$ cat config.mk
export PLATFORM = ihp-sg13g2
export DESIGN_NAME = eth_gmii_rx_frame
export DESIGN_NICKNAME = d
export VERILOG_FILES = /design/src/rtl/eth_gmii_rx_frame.sv
export SDC_FILE = /design/constraint.sdc
export NUM_CORES = 1
export LEC_CHECK = 0
export ABC_CLOCK_PERIOD_IN_PS = 7950
export BUFFER_PORTS_ARGS = -buffer_cell sg13g2_buf_1
export CORE_ASPECT_RATIO = 0.6
export CORE_UTILIZATION = 55
export DETAILED_ROUTE_END_ITERATION = 6
export HOLD_SLACK_MARGIN = 0.03
export PLACE_DENSITY_LB_ADDON = 0.25
export SYNTH_ARGS = -nofsm -noshare
export SYNTH_HDL_FRONTEND = slang
export SYNTH_SLANG_ARGS = --single-unit
$ cat constraint.sdc
create_clock -name clk -period 7.95 [get_ports clk]
set_clock_uncertainty 0.1 [all_clocks]
set_input_delay 1.9875 -clock clk [delete_from_list [all_inputs] [get_ports clk]]
set_output_delay 1.9875 -clock clk [all_outputs]
set_load 0.01 [all_outputs]
$ cat src/rtl/eth_gmii_rx_frame.sv
// GMII receive front end: strips preamble/SFD, checks the Ethernet FCS, writes frame bytes
// (FCS removed) into a byte FIFO and one 72-bit descriptor per frame into a command FIFO.
module eth_gmii_rx_frame #(
  parameter int          MAX_LEN = 1518,
  parameter int          MIN_LEN = 64,
  parameter logic [7:0]  PORT_ID = 8'h00
) (
  input  logic        clk,
  input  logic        reset,
  input  logic        sgmii_clk_en,
  input  logic [7:0]  gmii_rxd,
  input  logic        gmii_rx_dv,
  input  logic        gmii_rx_er,
  output logic        data_fifo_wr,
  output logic [7:0]  data_fifo_din,
  input  logic        data_fifo_afull,
  output logic        cmd_fifo_wr,
  output logic [71:0] cmd_fifo_din,
  input  logic        cmd_fifo_full,
  output logic [15:0] rx_frame_cnt,
  output logic [15:0] rx_crc_err_cnt,
  output logic [15:0] rx_drop_cnt
);

  localparam logic [13:0] MAX_LEN_C = 14'(MAX_LEN);
  localparam logic [13:0] MIN_LEN_C = 14'(MIN_LEN);

  typedef enum logic [2:0] {IDLE, PRE, DATA, CHECK, WRITE_CMD, DROP} state_t;

  state_t      state_q, state_d;
  logic [31:0] sr_q, sr_d;
  logic [2:0]  sr_cnt_q, sr_cnt_d;
  logic [13:0] byte_cnt_q, byte_cnt_d;
  logic [31:0] crc_q, crc_d;
  logic        err_gmii_q, err_gmii_d;
  logic        err_len_q, err_len_d;
  logic        crc_err_q, crc_err_d;
  logic        frame_err_q, frame_err_d;
  logic [13:0] len_q, len_d;
  logic        dwr_q, dwr_d;
  logic [7:0]  ddin_q, ddin_d;
  logic        cwr_q, cwr_d;
  logic [71:0] cdin_q, cdin_d;
  logic [15:0] frame_cnt_q, frame_cnt_d;
  logic [15:0] crcerr_cnt_q, crcerr_cnt_d;
  logic [15:0] drop_cnt_q, drop_cnt_d;
  logic [31:0] fcs_calc;

  // Reflected CRC-32 (poly 0xEDB88320), one byte per call, LSB first as on the wire.
  function automatic logic [31:0] crc32_d8(input logic [31:0] crc, input logic [7:0] d);
    logic [31:0] c;
    c = crc;
    for (int i = 0; i < 8; i++)
      c = (c[0] ^ d[i]) ? ((c >> 1) ^ 32'hEDB88320) : (c >> 1);
    return c;
  endfunction

  // Expected FCS in wire order: first received FCS byte lands in [31:24].
  assign fcs_calc = ~{crc_q[7:0], crc_q[15:8], crc_q[23:16], crc_q[31:24]};

  always_comb begin
    state_d      = state_q;
    sr_d         = sr_q;
    sr_cnt_d     = sr_cnt_q;
    byte_cnt_d   = byte_cnt_q;
    crc_d        = crc_q;
    err_gmii_d   = err_gmii_q;
    err_len_d    = err_len_q;
    crc_err_d    = crc_err_q;
    frame_err_d  = frame_err_q;
    len_d        = len_q;
    dwr_d        = 1'b0;
    ddin_d       = ddin_q;
    cwr_d        = 1'b0;
    cdin_d       = cdin_q;
    frame_cnt_d  = frame_cnt_q;
    crcerr_cnt_d = crcerr_cnt_q;
    drop_cnt_d   = drop_cnt_q;
    case (state_q)
      IDLE: begin
        if (sgmii_clk_en && gmii_rx_dv)
          state_d = (gmii_rxd == 8'h55) ? PRE : DROP;
      end
      PRE: begin
        crc_d = 32'hFFFF_FFFF;
        if (sgmii_clk_en) begin
          if (!gmii_rx_dv) begin
            state_d = IDLE;
          end else if (gmii_rxd == 8'hD5) begin
            state_d    = (!data_fifo_afull && !cmd_fifo_full) ? DATA : DROP;
            sr_cnt_d   = 3'd0;
            byte_cnt_d = 14'd0;
            err_gmii_d = 1'b0;
            err_len_d  = 1'b0;
          end else if (gmii_rxd != 8'h55) begin
            state_d = DROP;
          end
        end
      end
      DATA: begin
        if (sgmii_clk_en) begin
          if (gmii_rx_dv) begin
            if (gmii_rx_er) err_gmii_d = 1'b1;
            if (byte_cnt_q < MAX_LEN_C) begin
              sr_d       = {sr_q[23:0], gmii_rxd};
              byte_cnt_d = byte_cnt_q + 14'd1;
              if (sr_cnt_q == 3'd4) begin
                dwr_d  = 1'b1;
                ddin_d = sr_q[31:24];
                crc_d  = crc32_d8(crc_q, sr_q[31:24]);
              end else begin
                sr_cnt_d = sr_cnt_q + 3'd1;
              end
            end else begin
              err_len_d = 1'b1;
            end
          end else begin
            state_d = CHECK;
          end
        end
      end
      CHECK: begin
        crc_err_d   = (fcs_calc != sr_q);
        len_d       = byte_cnt_q - 14'd4;
        frame_err_d = err_gmii_q | err_len_q | (byte_cnt_q < MIN_LEN_C);
        // Four bytes or fewer never left the shift register: nothing to describe.
        if (byte_cnt_q <= 14'd4) begin
          drop_cnt_d = drop_cnt_q + 16'd1;
          state_d    = IDLE;
        end else begin
          state_d = WRITE_CMD;
        end
      end
      WRITE_CMD: begin
        cwr_d       = 1'b1;
        cdin_d      = {10'b0, PORT_ID, frame_err_q, crc_err_q, 38'b0, len_q};
        frame_cnt_d = frame_cnt_q + 16'd1;
        if (crc_err_q) crcerr_cnt_d = crcerr_cnt_q + 16'd1;
        state_d     = IDLE;
      end
      DROP: begin
        if (sgmii_clk_en && !gmii_rx_dv) begin
          drop_cnt_d = drop_cnt_q + 16'd1;
          state_d    = IDLE;
        end
      end
      default: state_d = IDLE;
    endcase
  end

  always_ff @(posedge clk or posedge reset) begin
    if (reset) begin
      state_q      <= IDLE;
      sr_q         <= '0;
      sr_cnt_q     <= '0;
      byte_cnt_q   <= '0;
      crc_q        <= '0;
      err_gmii_q   <= 1'b0;
      err_len_q    <= 1'b0;
      crc_err_q    <= 1'b0;
      frame_err_q  <= 1'b0;
      len_q        <= '0;
      dwr_q        <= 1'b0;
      ddin_q       <= '0;
      cwr_q        <= 1'b0;
      cdin_q       <= '0;
      frame_cnt_q  <= '0;
      crcerr_cnt_q <= '0;
      drop_cnt_q   <= '0;
    end else begin
      state_q      <= state_d;
      sr_q         <= sr_d;
      sr_cnt_q     <= sr_cnt_d;
      byte_cnt_q   <= byte_cnt_d;
      crc_q        <= crc_d;
      err_gmii_q   <= err_gmii_d;
      err_len_q    <= err_len_d;
      crc_err_q    <= crc_err_d;
      frame_err_q  <= frame_err_d;
      len_q        <= len_d;
      dwr_q        <= dwr_d;
      ddin_q       <= ddin_d;
      cwr_q        <= cwr_d;
      cdin_q       <= cdin_d;
      frame_cnt_q  <= frame_cnt_d;
      crcerr_cnt_q <= crcerr_cnt_d;
      drop_cnt_q   <= drop_cnt_d;
    end
  end

  assign data_fifo_wr   = dwr_q;
  assign data_fifo_din  = ddin_q;
  assign cmd_fifo_wr    = cwr_q;
  assign cmd_fifo_din   = cdin_q;
  assign rx_frame_cnt   = frame_cnt_q;
  assign rx_crc_err_cnt = crcerr_cnt_q;
  assign rx_drop_cnt    = drop_cnt_q;

endmodule

# == After elaboration in Yosys (flattened, before gate mapping) ==
# Index checks and enable logic that the tools add are counted.
# totals
reg_bits,176
latchBits,0
ram_bits,0
rom_bits,0
in_bits,15
elab_cells,149
mem_count,0
# classes
n_addsub,6
n_mul,0
div,0
n_lt_le_gt_ge,3
eq_ne,25
n_shift,0
muxes,60
n_bitwise,19
reduce_logical,19
# ops
cell,n
32-bit two-way mux,12
13-bit NOT with 14-bit output,8
14-bit two-way mux,6
32-bit case mux with 2 select lines,1
3-bit two-way mux,18
"16-bit by 1-bit adder with 16-bit output, second input constant",3
16-bit two-way mux,2
32-bit != test,1
32-bit NOT,1
16-bit case mux with 2 select lines,1
"2-bit != test, second input constant",14
14-bit case mux with 2 select lines,1
7-bit AND reduction,3
1-bit two-way mux,15
3-bit case mux with 5 select lines,1
"14-bit by 1-bit adder with 14-bit output, second input constant",1
"14-bit by 3-bit less-or-equal comparator with 1-bit output, second input constant",1
"14-bit by 11-bit less-than comparator with 1-bit output, second input constant",1
"14-bit by 7-bit less-than comparator with 1-bit output, second input constant",1
"14-bit by 3-bit subtractor with 14-bit output, second input constant",1
5-bit AND reduction,2
"3-bit equality test, second input constant",3
"8-bit by 7-bit equality test with 1-bit output, second input constant",1
"8-bit equality test, second input constant",1
other kinds (18),33

# == Logic depth before layout (Yosys ltp) ==
# Gate-level depths: netlist (run 1).
# logic_depth
ltp_word,21
depth_mapped,11
depth_no_buf,6

# == Worst setup path before layout (run 1) ==
# No wires, ideal clock.
# synth_path
kind,input to register
start,input gmii_rxd[6]
end,register byte_cnt_q[13]
setup_time_ns,0.124
arrival_time_ns,2.866
required_ns,7.726
setup_slack_ns,4.860
stages,7
n_path_buf,1
path_cell_list,nor2b_1 > nand4_1 > o21ai_1 > buf_2 > and4_1 > nand4_1 > a21oi_1
# synth_between
elab_chain_len,3
# synth_rtl
item,line,rtl
"start, declared",11,"input logic [7:0] gmii_rxd,"
8-bit equality test,89,end else if (gmii_rxd == 8'hD5) begin
2-bit != test (no line),--,
7-bit AND reduction (no line),--,
"end signal, assigned",174,byte_cnt_q <= byte_cnt_d;
"end, declared",33,"logic [13:0] byte_cnt_q, byte_cnt_d;"
# No other way between the ends.
# A chain may end at the register's enable or synchronous reset.

# == Final worst setup path (run 1) ==
# layout_path
start,input gmii_rx_dv
end,register crc_q[0]
# layout_between
elab_chain_len,2
# layout_rtl
item,line,rtl
"start, declared",12,"input logic gmii_rx_dv,"
2-bit != test (no line),--,
5-bit AND reduction (no line),--,
"end signal, assigned",175,crc_q <= crc_d;
"end, declared",34,"logic [31:0] crc_q, crc_d;"
# No other way between the ends.

==> summary.md, run 1 <==
| Metric | Value |
|---|---|
| Initial Utilization | `56.4%` |
| Pwr Total | `around 2.6 mW` |
| Placed cells | `slightly above 900` |
| CTS Hold Bufs | `0` |
| DP Area | `around 16,000 sq um` |
| Tapcells | `0` |
| Worst Path Arrival | `between 3000 and 4000 ps` |
| CTS Root Cell | `buf_8` |
| Detailed Routing Iterations Pass 1 | `5` |
| Worst Setup End Kind | `flop` |
| Cts bufs inserted | `around 50` |
| Total grt overflow | `0` |
| Row count | `34` |
| Clock slew at reported path FFs | `about 30 ps` |
| Pwr Density | `between 100 and 150 nW/um^2` |
| Worst-path fanout max | `8` |
| DRC | `0` |
| Number of synthesis warnings | `1` |
| Antenna-violating nets left | `0` |
| P_leak | `around 750 nW` |
| CORE AREA | `approximately 28,000 sq um` |
| Final Instance Count excl. Fillers | `~980` |
| IO Port Bufs | `88` |
| Synthesized area per cell | `19.3 sq um` |
| Outcome | `finished, violations left` |
| CP Class | `input port to flop` |
| Hold_ws | `approximately 170 ps` |
| Gpl congestion | `0.486` |
| Die Ht | `167 um` |
| Pre-CTS setup slack | `between 4000 and 5000 ps` |
| Share of cells above drive strength 1 | `approximately 6%` |
| Element type at the critical path start | `input port` |
| Fill cell count | `1,354` |
| Worst skew pair latency | `approximately 370 ps` |
| Worst Hold Class | `flop to flop` |
| Max Cap Violations | `0` |
| Layout area overhead | `14.0%` |
| Synthesized instance count | `around 820` |
| Clk sinks | `176` |
| Ports | `between 100 and 150` |
| Fin. max-slew vios | `0` |
| Largest net degree at the start of global routing | `17` |
| Vias | `roughly 5,900` |
| Required @ worst endpoint | `roughly 8000 ps` |
| Setup repair after global routing missed its margin | `no` |
| Slew at the pin closest to its max-slew limit | `roughly 600 ps` |
| # diodes | `0` |
| Full die area | `42,400 sq um` |
| Post-DR vias/cell | `about 6.0` |
| Library cells used by synthesis | `34` |
| Clock buffer depth | `3` |
| Setup Viol. Count Final | `0` |
| FF/Latch Area | `between 8000 and 9000 sq um` |
| Drt total wl | `about 29 mm` |
| Setup TNS | `0 ps` |
| Vias in the first global route | `about 6,400` |
| # Post-CTS Setup Buffers | `0` |
| NumNets Final | `983` |
| Initial antenna violation count | `0` |
| Avg WL per Cell | `between 20 and 30 um` |
| Flops & latches, synth | `about 180` |
| Dpl hpwl | `22.3 mm` |
| DR iter-0 viols | `~290` |
| Failing checks | `fanout limit` |
| Die W | `254 um` |
| Final design utilization | `approximately 64%` |
| Netlist Area Pre-Place | `roughly 16,000 sq um` |
| Max frequency | `approximately 0.28 GHz` |
| Post-cts resize count | `0` |
| Peak supply drop | `1.29 mV` |
| Design Area, Final | `roughly 18,000 sq um` |
| Relative slew slack | `between 70% and 80%` |
| Final Cycle Share | `45.2%` |
| TritonCTS clock tree | `built` |
| Sequential-to-total area share from yosys stat | `54.3%` |
| Final Hold Violating Endpoints | `0` |
| Htree depth | `5` |
| Area used by multi-input combinational logic | `around 6200 sq um` |
| Max-fanout violation count | `1` |
| First-pass GRT wire length | `between 40 and 50 mm` |
| Minimum clock period | `3590 ps` |
| Setup ws final | `~4400 ps` |
| GR Util All Layers | `between 9 and 10%` |
worst max-delay path, cell delays in order:
cell	delay, ps
buf_1	110
nand2_1	190
nor4_2	350
nor2_1	280
buf_1	200
buf_1	160
buf_1	170
buf_1	150
mux2_1	150
cell type report:
cell class	count	share of cell area [%]
clock inverters	16	0.482
multi-input cells	510	34.6
tie cells	56	2.25
repair buffers	145	5.82
inverters	30	0.903
flip-flops and latches	176	47.7
clock buffers	49	8.32
cell usage in the layout, fill, tap and decap left out, types with 10 or more instances in the layout:
master    synthesis  routed
buf_1            83     145
nand4_1          22      22
dfrbpq_1        176     176
nand3_1          21      21
a22oi_1          16      16
o21ai_1          26      26
nor4_1           10      10
and2_1           15      15
inv_1            30      46
a21oi_1          19      19
nor3_1           17      17
xnor2_1         116     116
tielo             1      56
buf_16            0      16
mux2_1           72      72
nor2_1           30      30
nand2_1          60      60
xor2_1           44      44
buf_8             1      33
flip-flops by register name, indices dropped and copies added (netlist names):
signal          cells
data_fifo_wr        1
rx_frame_cnt       16
rx_drop_cnt        16
crc_q              32
state_q             3
rx_crc_err_cnt     16
sr_cnt_q            3
len_q              14
err_len_q           1
cmd_fifo_wr         1
sr_q               32
err_gmii_q          1
frame_err_q         1
cmd_fifo_din       16
byte_cnt_q         14
crc_err_q           1
data_fifo_din       8
kinds of logic (layout without fill, tap and decap cells):
family / after synthesis / in the layout / share of synthesized area [%]
AO/OA/AOI/OAI: 65 / 65 / 4.00
XOR/XNOR: 160 / 160 / 14.6
buffers and inverters: 135 / 240 / 6.24
flip-flops: 176 / 176 / 54.3
multiplexers: 74 / 74 / 8.48
other: 1 / 56 / 0.0457
AND/OR/NAND/NOR: 211 / 211 / 12.3
report_power, final:
part	internal [mW]	total (mW)	switching (mW)
Clock	0.603	0.889	0.286
Sequential	1.33	1.39	0.0571
Combinational	0.129	0.284	0.155
Total	2.06	2.56	0.498
layer usage:
layer / track usage, % / wire, um
Metal2: 21.8 / 14600
Metal5: 0 / 3
Metal3: 15.2 / 13600
Metal4: 0 / 522
final timing paths:
check,from,to,slack [ps],cells after the start
min in group asynchronous,reset,sr_q[6]$_DFFE_PP0P_,1800,2
min reg2reg,rx_crc_err_cnt[15]$_DFFE_PP0P_,rx_crc_err_cnt[15]$_DFFE_PP0P_,170,1
max,gmii_rx_dv,crc_q[0]$_DFFE_PP0P_,4360,9
min,rx_crc_err_cnt[15]$_DFFE_PP0P_,rx_crc_err_cnt[15]$_DFFE_PP0P_,170,1
max reg2reg,byte_cnt_q[3]$_DFFE_PP0P_,crc_q[3]$_DFFE_PP0P_,5580,10
max in group asynchronous,reset,rx_crc_err_cnt[7]$_DFFE_PP0P_,4460,8
Yosys cell counts, drive strengths merged:
master / number / area (sq um)
and3: 4 / 50.8
xor2: 44 / 639
nand4: 22 / 240
buf: 105 / 827
o21ai: 26 / 236
a21oi: 19 / 172
a21o: 3 / 38.1
nand2: 60 / 435
nor4: 13 / 174
dfrbpq: 176 / 8620
tielo: 1 / 7.26
nand2b: 2 / 23.6
nand3b: 2 / 25.4
inv: 30 / 163
or3: 6 / 76.2
nor2b: 6 / 54.4
a221oi: 1 / 14.5
or4: 1 / 14.5
nor2: 33 / 250
nand3: 21 / 191
mux2: 74 / 1350
or2: 2 / 18.1
xnor2: 116 / 1680
and2: 15 / 136
a22oi: 16 / 174
and4: 7 / 102
nor3: 17 / 154
Power figures use the tool's default switching activity.
==> run 2: changes to the inputs <==
--- a/config.mk
+++ b/config.mk
@@ -5,10 +5,11 @@
 export SDC_FILE = /design/constraint.sdc
 export NUM_CORES = 1
 export LEC_CHECK = 0
-export ABC_CLOCK_PERIOD_IN_PS = 7950
+export ABC_AREA = 1
+export ABC_CLOCK_PERIOD_IN_PS = 3000
 export BUFFER_PORTS_ARGS = -buffer_cell sg13g2_buf_1
 export CORE_ASPECT_RATIO = 0.6
-export CORE_UTILIZATION = 55
+export CORE_UTILIZATION = 52
 export DETAILED_ROUTE_END_ITERATION = 6
 export HOLD_SLACK_MARGIN = 0.03
 export PLACE_DENSITY_LB_ADDON = 0.25
==> constraint.sdc (replaced) <==
create_clock -name clk -period 3 [get_ports clk]
set_clock_uncertainty 0.1 [all_clocks]
set_input_delay 0.75 -clock clk [delete_from_list [all_inputs] [get_ports clk]]
set_output_delay 0.75 -clock clk [all_outputs]
set_load 0.01 [all_outputs]
==> summary.md, run 2 <==
| Metric | Value |
|---|---|
| CP max stage delay | `160 ps (was 350 ps)` |
| CTS Hold Bufs | `0 (unchanged)` |
| Worst Setup End Kind | `flop (unchanged)` |
| Share of cells above drive strength 1 | `5.21% (was 5.91%)` |
| Relative slew slack | `75.9% (was 76.2%)` |
| Synth top area share | `53.7% (was 54.3%)` |
| Commonest non-fill, non-tap cell in the layout | `dfrbpq_1 (unchanged)` |
| Hold path cells | `1 (unchanged)` |
| Full die area | `44,800 sq um (was 42,400 sq um)` |
| Worst-path fanout max | `6 (was 8)` |
| CTS Root Cell | `buf_8 (unchanged)` |
| Netlist Area Pre-Place | `16,100 sq um (was 15,900 sq um)` |
| Largest net degree at the start of global routing | `17 (unchanged)` |
| Clock buffer depth | `3 (unchanged)` |
| Final Cycle Share | `between 60% and 70%` |
| Setup ws final | `952 ps (was 4360 ps)` |
| Gpl congestion | `0.519 (was 0.486)` |
| Setup TNS | `0 ps (unchanged)` |
| Cts bufs inserted | `49 (unchanged)` |
| Placed cells | `1,144 (was 917)` |
| Post-DR vias/cell | `5.62 (was 6.04)` |
| Post-synth top cells | `176 x dfrbpq_1, 136 x nand2_1, 133 x inv_1 (was 176 x dfrbpq_1, 116 x xnor2_1, 83 x buf_1)` |
| Minimum clock period | `~2000 ps` |
| # Post-CTS Setup Buffers | `0 (unchanged)` |
| Commonest cells after routing, fill and taps aside | `176 x dfrbpq_1, 156 x buf_1, 148 x inv_1, 136 x nand2_1, 114 x o21ai_1 (was 176 x dfrbpq_1, 145 x buf_1, 116 x xnor2_1, 72 x mux2_1, 60 x nand2_1)` |
| Pwr Density | `413 nW/um^2 (was 142 nW/um^2)` |
| Initial Utilization | `53.6% (was 56.4%)` |
| Peak supply drop | `11.2 mV (was 1.29 mV)` |
| Sequential-to-total area share from yosys stat | `53.7% (was 54.3%)` |
| Antenna-violating nets left | `0 (unchanged)` |
| CORE AREA | `30,000 sq um (was 28,100 sq um)` |
| GR Util All Layers | `9.06% (was 9.08%)` |
| Cell mode on critical path | `buf_1 (unchanged)` |
| Post-synth top area cell | `dfrbpq_1 (unchanged)` |
| Design Area, Final | `18,500 sq um (was 18,100 sq um)` |
| Total grt overflow | `0 (unchanged)` |
| Avg WL per Cell | `25.3 um (was 29.3 um)` |
| Flops & latches, synth | `176 (unchanged)` |
| Final Instance Count excl. Fillers | `1,209 (was 982)` |
| Tapcells | `0 (unchanged)` |
| Ports | `145 (unchanged)` |
| Reg2Reg Setup Slack | `960 ps (was 5580 ps)` |
| Fill cell count | `1,528 (was 1,354)` |
| NumNets Final | `1,210 (was 983)` |
| Synth area leaders | `dfrbpq_1 54%, o21ai_1 6.4%, nand2_1 6.1% (was dfrbpq_1 54%, xnor2_1 11%, mux2_1 8.2%)` |
| Htree depth | `5 (unchanged)` |
| Layout area overhead | `15.0% (was 14.0%)` |
| Required @ worst endpoint | `3140 ps (was 8100 ps)` |
| Element type at the critical path start | `input port (unchanged)` |
| WP buf/inv | `3 (was 5)` |
| Dpl hpwl | `24.0 mm (was 22.3 mm)` |
| Max frequency | `0.488 GHz` |
| Fin. max-slew vios | `0 (unchanged)` |
| Worst skew pair latency | `370 ps (about the same)` |
| P_leak | `824 nW (was 747 nW)` |
| Setup Viol. Count Final | `0 (unchanged)` |
| Detailed Routing Iterations Pass 1 | `5 (unchanged)` |
| Worst Path Arrival | `2190 ps (was 3740 ps)` |
| Hold endpoint | `rx_drop_cnt[15]$_DFFE_PP0P_ (was rx_crc_err_cnt[15]$_DFFE_PP0P_)` |
| R2r startpoint | `byte_cnt_q[2]$_DFFE_PP0P_ (was byte_cnt_q[3]$_DFFE_PP0P_)` |
| Die W | `262 um (was 254 um)` |
| Prevailing post-synth register cell | `dfrbpq_1 (unchanged)` |
| Failing checks | `fanout limit (unchanged)` |
| Setup repair after global routing missed its margin | `no (unchanged)` |
| Synthesized area per cell | `15.7 sq um (was 19.3 sq um)` |
| Row count | `35 (was 34)` |
| Count leader, synth | `dfrbpq_1 (unchanged)` |
| R2r worst-path depth | `12 (was 10)` |
| Top Family by Delay on Critical Path | `simple AND/OR/NAND/NOR gates (unchanged)` |
| Slowest CP cell | `nand2_1 (was nor4_2)` |
| Clk sinks | `176 (unchanged)` |
| Outcome | `finished, violations left (unchanged)` |
| Library cells used by synthesis | `32 (was 34)` |
| Hold Path Origin | `rx_drop_cnt[15]$_DFFE_PP0P_ (was rx_crc_err_cnt[15]$_DFFE_PP0P_)` |
| Vias | `6,790 (was 5,933)` |
| Pre-CTS setup slack | `593 ps (was 4070 ps)` |
| CP Class | `input port to flop (unchanged)` |
| Post-cts resize count | `0 (unchanged)` |
| IO Port Bufs | `88 (unchanged)` |
| Final Hold Violating Endpoints | `0 (unchanged)` |
| Clock slew at reported path FFs | `30 ps (about the same)` |
| Max Cap Violations | `0 (unchanged)` |
| Vias in the first global route | `7,227 (was 6,390)` |
| Drt total wl | `30.6 mm (was 28.8 mm)` |
| Regs by FF count | `crc_q (32), sr_q (32) (unchanged)` |
| DR iter-0 viols | `288 (was 289)` |
| Crit-path cells | `buf_1, nor2_1, nand3_1, nor2_1, nand2_1, o21ai_1, nand2_1, nor2_2, buf_1, buf_1, nand4_1, o21ai_1 (was buf_1, nand2_1, nor4_2, nor2_1, buf_1, buf_1, buf_1, buf_1, mux2_1)` |
| Max-fanout violation count | `1 (unchanged)` |
| TritonCTS clock tree | `built (unchanged)` |
| Synthesized instance count | `1,023 (was 822)` |
| Worst Hold Class | `flop to flop (unchanged)` |
| Slew at the pin closest to its max-slew limit | `605 ps (was 596 ps)` |
| Die Ht | `171 um (was 167 um)` |
| Hold_ws | `177 ps (was 172 ps)` |
| RR Endpoint | `sr_q[21]$_DFFE_PP0P_ (was crc_q[3]$_DFFE_PP0P_)` |
| # diodes | `0 (unchanged)` |
| Initial antenna violation count | `0 (unchanged)` |
| DP Area | `16,900 sq um (was 16,500 sq um)` |
| Number of synthesis warnings | `1 (unchanged)` |
| DRC | `0 (unchanged)` |
| First-pass GRT wire length | `47.6 mm (was 45.7 mm)` |
## run 2: cell count changes in the layout (fill, tap and decap cells not counted), sizes merged, moves of 9 or more
cell,before,now
buf,194,205
mux2,74,13
xor2,44,27
nor3,17,28
a21oi,19,71
inv,46,150
a22oi,16,7
o21ai,26,114
and2,15,3
xnor2,116,64
nor2,33,79
nand2,60,140
## run 2: how the worst max path moves through the flow
stage / to / slack (ps) / depth (start not counted) / startpoint
final: byte_cnt_q[1]$_DFFE_PP0P_ / 950 / 12 / gmii_rxd[3]
after global routing: data_fifo_din[5]$_DFFE_PP0P_ / 770 / 12 / byte_cnt_q[2]$_DFFE_PP0P_
after global placement: byte_cnt_q[1]$_DFFE_PP0P_ / 680 / 11 / gmii_rxd[5]
after detailed placement: byte_cnt_q[1]$_DFFE_PP0P_ / 590 / 11 / gmii_rxd[5]
after CTS: sr_q[21]$_DFFE_PP0P_ / 950 / 12 / byte_cnt_q[12]$_DFFE_PP0P_
after floorplan: byte_cnt_q[0]$_DFFE_PP0P_ / 420 / 1 / reset
## run 2: metrics by stage
stage                     total power [mW]  utilization (%)
after global placement                5.19             56.4
after floorplan                       4.86                -
final                                 7.64             61.7
after detailed placement              5.23             56.4
after global routing                  7.94             61.7
after CTS                             7.62             61.7
## run 2: cell families after synthesis
| logic type | after synthesis | synth area share [%] |
|---|---|---|
| and+or+nand+nor | 323 | 16.5 |
| buffers and inverters | 224 | 8.96 |
| AOI/OAI and AO/OA | 195 | 11.2 |
| DFF | 176 | 53.7 |
| xor gates and xnor gates | 91 | 8.22 |
| muxes | 13 | 1.47 |
| other | 1 | 0.0452 |
## run 2: area by class of cell
class	count	area [sq um]	share of cell area, %
clock buffers	49	1500	8.14
clock inverters	16	87.1	0.471
inverters	134	733	3.97
multi-input cells	622	6000	32.5
flip-flops and latches	176	8620	46.6
tie cells	56	406	2.20
repair buffers	156	1130	6.12
## run 2: report_power, final
part           switching [mW]  internal (mW)  total (mW)
Clock                   0.774           1.60        2.37
Sequential              0.137           3.50        3.64
Combinational            1.06          0.562        1.62
## run 2: per-layer routing
layer	global-route usage (%)	wire [um]
Metal2	19.1	14400
Metal3	17.2	15900
Metal4	0	315
Metal5	0	0
==> run 3: changes to the inputs <==
--- a/config.mk
+++ b/config.mk
@@ -6,10 +6,10 @@
 export NUM_CORES = 1
 export LEC_CHECK = 0
 export ABC_AREA = 1
-export ABC_CLOCK_PERIOD_IN_PS = 3000
+export ABC_CLOCK_PERIOD_IN_PS = 2100
 export BUFFER_PORTS_ARGS = -buffer_cell sg13g2_buf_1
 export CORE_ASPECT_RATIO = 0.6
-export CORE_UTILIZATION = 52
+export CORE_UTILIZATION = 55
 export DETAILED_ROUTE_END_ITERATION = 6
 export HOLD_SLACK_MARGIN = 0.03
 export PLACE_DENSITY_LB_ADDON = 0.25
==> constraint.sdc (replaced) <==
create_clock -name clk -period 2.1 [get_ports clk]
set_clock_uncertainty 0.1 [all_clocks]
set_input_delay 0.525 -clock clk [delete_from_list [all_inputs] [get_ports clk]]
set_output_delay 0.525 -clock clk [all_outputs]
set_load 0.01 [all_outputs]
==> summary.md, run 3 (synthesis results as in run 2) <==
| Metric | Value |
|---|---|
| R2r startpoint | `sr_q[31]$_DFFE_PP0P_ (was byte_cnt_q[2]$_DFFE_PP0P_)` |
| RR Endpoint | `crc_q[23]$_DFFE_PP0P_ (was sr_q[21]$_DFFE_PP0P_)` |
| Slew at the pin closest to its max-slew limit | `373 ps (was 605 ps)` |
| Antenna-violating nets left | `0 (unchanged)` |
| Peak supply drop | `22.2 mV (was 11.2 mV)` |
| Die Ht | `167 um (was 171 um)` |
| Row count | `34 (was 35)` |
| Clk sinks | `176 (unchanged)` |
| Top Family by Delay on Critical Path | `simple AND/OR/NAND/NOR gates (unchanged)` |
| Full die area | `42,800 sq um (was 44,800 sq um)` |
| Final Instance Count excl. Fillers | `1,225 (was 1,209)` |
| Reg2Reg Setup Slack | `340 ps (was 960 ps)` |
| Outcome | `finished, violations left (unchanged)` |
| Placed cells | `1,160 (was 1,144)` |
| Drt total wl | `30.4 mm (was 30.6 mm)` |
| Required @ worst endpoint | `2240 ps (was 3140 ps)` |
| GR Util All Layers | `9.50% (was 9.06%)` |
| Tapcells | `0 (unchanged)` |
| Max frequency | `0.558 GHz` |
| Avg WL per Cell | `24.8 um (was 25.3 um)` |
| Vias in the first global route | `7,399 (was 7,227)` |
| DRC | `0 (unchanged)` |
| IO Port Bufs | `88 (unchanged)` |
| Final Cycle Share | `85.3%` |
| NumNets Final | `1,226 (was 1,210)` |
| Ports | `145 (unchanged)` |
| Fill cell count | `1,396 (was 1,528)` |
| Dpl hpwl | `23.9 mm (was 24.0 mm)` |
| Detailed Routing Iterations Pass 1 | `4 (was 5)` |
| Initial antenna violation count | `0 (unchanged)` |
| Pwr Density | `586 nW/um^2 (was 413 nW/um^2)` |
| Slowest CP cell | `nor2_2 (was nand2_1)` |
| DR iter-0 viols | `441 (was 288)` |
| CP Class | `input port to flop (unchanged)` |
| Vias | `6,937 (was 6,790)` |
| Cts bufs inserted | `49 (unchanged)` |
| Final design utilization | `65.7% (was 61.7%)` |
| Regs by FF count | `crc_q (32), sr_q (32) (unchanged)` |
| Worst skew pair latency | `370 ps (about the same)` |
| Minimum clock period | `around 1800 ps` |
| CP max stage delay | `200 ps (was 160 ps)` |
| Post-DR vias/cell | `5.66 (was 5.62)` |
| Share of cells above drive strength 1 | `5.47% (was 5.21%)` |
| Setup Viol. Count Final | `0 (unchanged)` |
| Relative slew slack | `85.1% (was 75.9%)` |
| Post-cts resize count | `0 (unchanged)` |
| CORE AREA | `28,300 sq um (was 30,000 sq um)` |
| Max-fanout violation count | `1 (unchanged)` |
| Initial Utilization | `56.8% (was 53.6%)` |
| Worst Setup EP | `byte_cnt_q[1]$_DFFE_PP0P_ (unchanged)` |
| Commonest non-fill, non-tap cell in the layout | `dfrbpq_1 (unchanged)` |
| Gpl congestion | `0.530 (was 0.519)` |
| TritonCTS clock tree | `built (unchanged)` |
| Failing checks | `fanout limit (unchanged)` |
| Setup repair after global routing missed its margin | `no (unchanged)` |
| Largest net degree at the start of global routing | `17 (unchanged)` |
| Max Cap Violations | `0 (unchanged)` |
| Die W | `256 um (was 262 um)` |
| Fin. max-slew vios | `0 (unchanged)` |
| Worst Path Arrival | `1930 ps (was 2190 ps)` |
| Worst-path fanout max | `8 (was 6)` |
| Commonest cells after routing, fill and taps aside | `176 x dfrbpq_1, 168 x buf_1, 148 x inv_1, 136 x nand2_1, 114 x o21ai_1 (was 176 x dfrbpq_1, 156 x buf_1, 148 x inv_1, 136 x nand2_1, 114 x o21ai_1)` |
| CTS Root Cell | `buf_8 (unchanged)` |
| Clock slew at reported path FFs | `30 ps (about the same)` |
| Crit-path cells | `buf_1, nor2_1, nand3_1, nor2_1, nand2_1, o21ai_1, nand2_1, nor2_2, buf_1, nand4_1, o21ai_1 (was buf_1, nor2_1, nand3_1, nor2_1, nand2_1, o21ai_1, nand2_1, nor2_2, buf_1, buf_1, nand4_1, o21ai_1)` |
| Cell count along the critical path | `11 (was 12)` |
| Element type at the critical path start | `input port (unchanged)` |
| R2r worst-path depth | `8 (was 12)` |
| Worst Setup End Kind | `flop (unchanged)` |
| Total grt overflow | `0 (unchanged)` |
| Final Hold Violating Endpoints | `0 (unchanged)` |
| # Post-CTS Setup Buffers | `0 (unchanged)` |
| Clock buffer depth | `3 (unchanged)` |
| CTS Hold Bufs | `0 (unchanged)` |
| P_leak | `715 nW (was 824 nW)` |
| Layout area overhead | `15.8% (was 15.0%)` |
| WP buf/inv | `2 (was 3)` |
| First-pass GRT wire length | `48.1 mm (was 47.6 mm)` |
| # diodes | `0 (unchanged)` |
| Crit. Startpoint | `gmii_rxd[3] (unchanged)` |
| Worst Hold Class | `flop to flop (unchanged)` |
| Htree depth | `5 (unchanged)` |
[run 3: worst min path at each step]
stage | from | to | slack, ps | cells past startpoint
2_1_floorplan | err_gmii_q$_DFFE_PP0P_ | err_gmii_q$_DFFE_PP0P_ | 160 | 2
3_3_place_gp | rx_frame_cnt[15]$_DFFE_PP0P_ | rx_frame_cnt[15]$_DFFE_PP0P_ | 170 | 1
3_5_place_dp | rx_drop_cnt[15]$_DFFE_PP0P_ | rx_drop_cnt[15]$_DFFE_PP0P_ | 180 | 1
4_1_cts | rx_drop_cnt[15]$_DFFE_PP0P_ | rx_drop_cnt[15]$_DFFE_PP0P_ | 180 | 1
5_1_grt | rx_drop_cnt[15]$_DFFE_PP0P_ | rx_drop_cnt[15]$_DFFE_PP0P_ | 200 | 1
6_report | rx_drop_cnt[15]$_DFFE_PP0P_ | rx_drop_cnt[15]$_DFFE_PP0P_ | 180 | 1
[run 3: stage by stage]
step	instance area [sq um]	TNS (ps)	total power [mW]	hold slack (ps)	worst slack [ps]
3_3_place_gp	17000	0	7.43	168	136
2_1_floorplan	16500	0	6.93	162	497
4_1_cts	18600	0	10.9	183	362
6_report	18600	0	10.9	177	308
3_5_place_dp	17000	-8.46	7.48	175	-8.46
5_1_grt	18600	0	11.4	199	174
[run 3: layout make-up]
cell class                      instances  area [sq um]  area share, %
Clock buffer                           49          1500           8.08
Clock inverter                         16          87.1          0.468
Inverter                              134           737           3.96
Multi-Input combinational cell        622          6000           32.2
Sequential cell                       176          8620           46.3
Tie cell                               56           406           2.18
Timing Repair Buffer                  172          1260           6.75
[run 3: metal layers]
| layer | routed length, um | vias up | global-route usage [%] | part of all wire, % |
|---|---|---|---|---|
| Metal1 | - | 3711 | - | - |
| Metal2 | 14300 | 3138 | 20.4 | 47 |
| Metal3 | 15600 | 86 | 17.7 | 51 |
| Metal4 | 576 | 2 | 0 | 1.9 |
| Metal5 | 20 | - | 0 | 0.066 |
[run 3: where the power goes]
part           internal, mW  switching, mW  total [mW]
Combinational         0.832           1.50        2.33
Clock                  2.28           1.10        3.38
Sequential             5.01          0.192        5.20
Total                  8.12           2.78        10.9
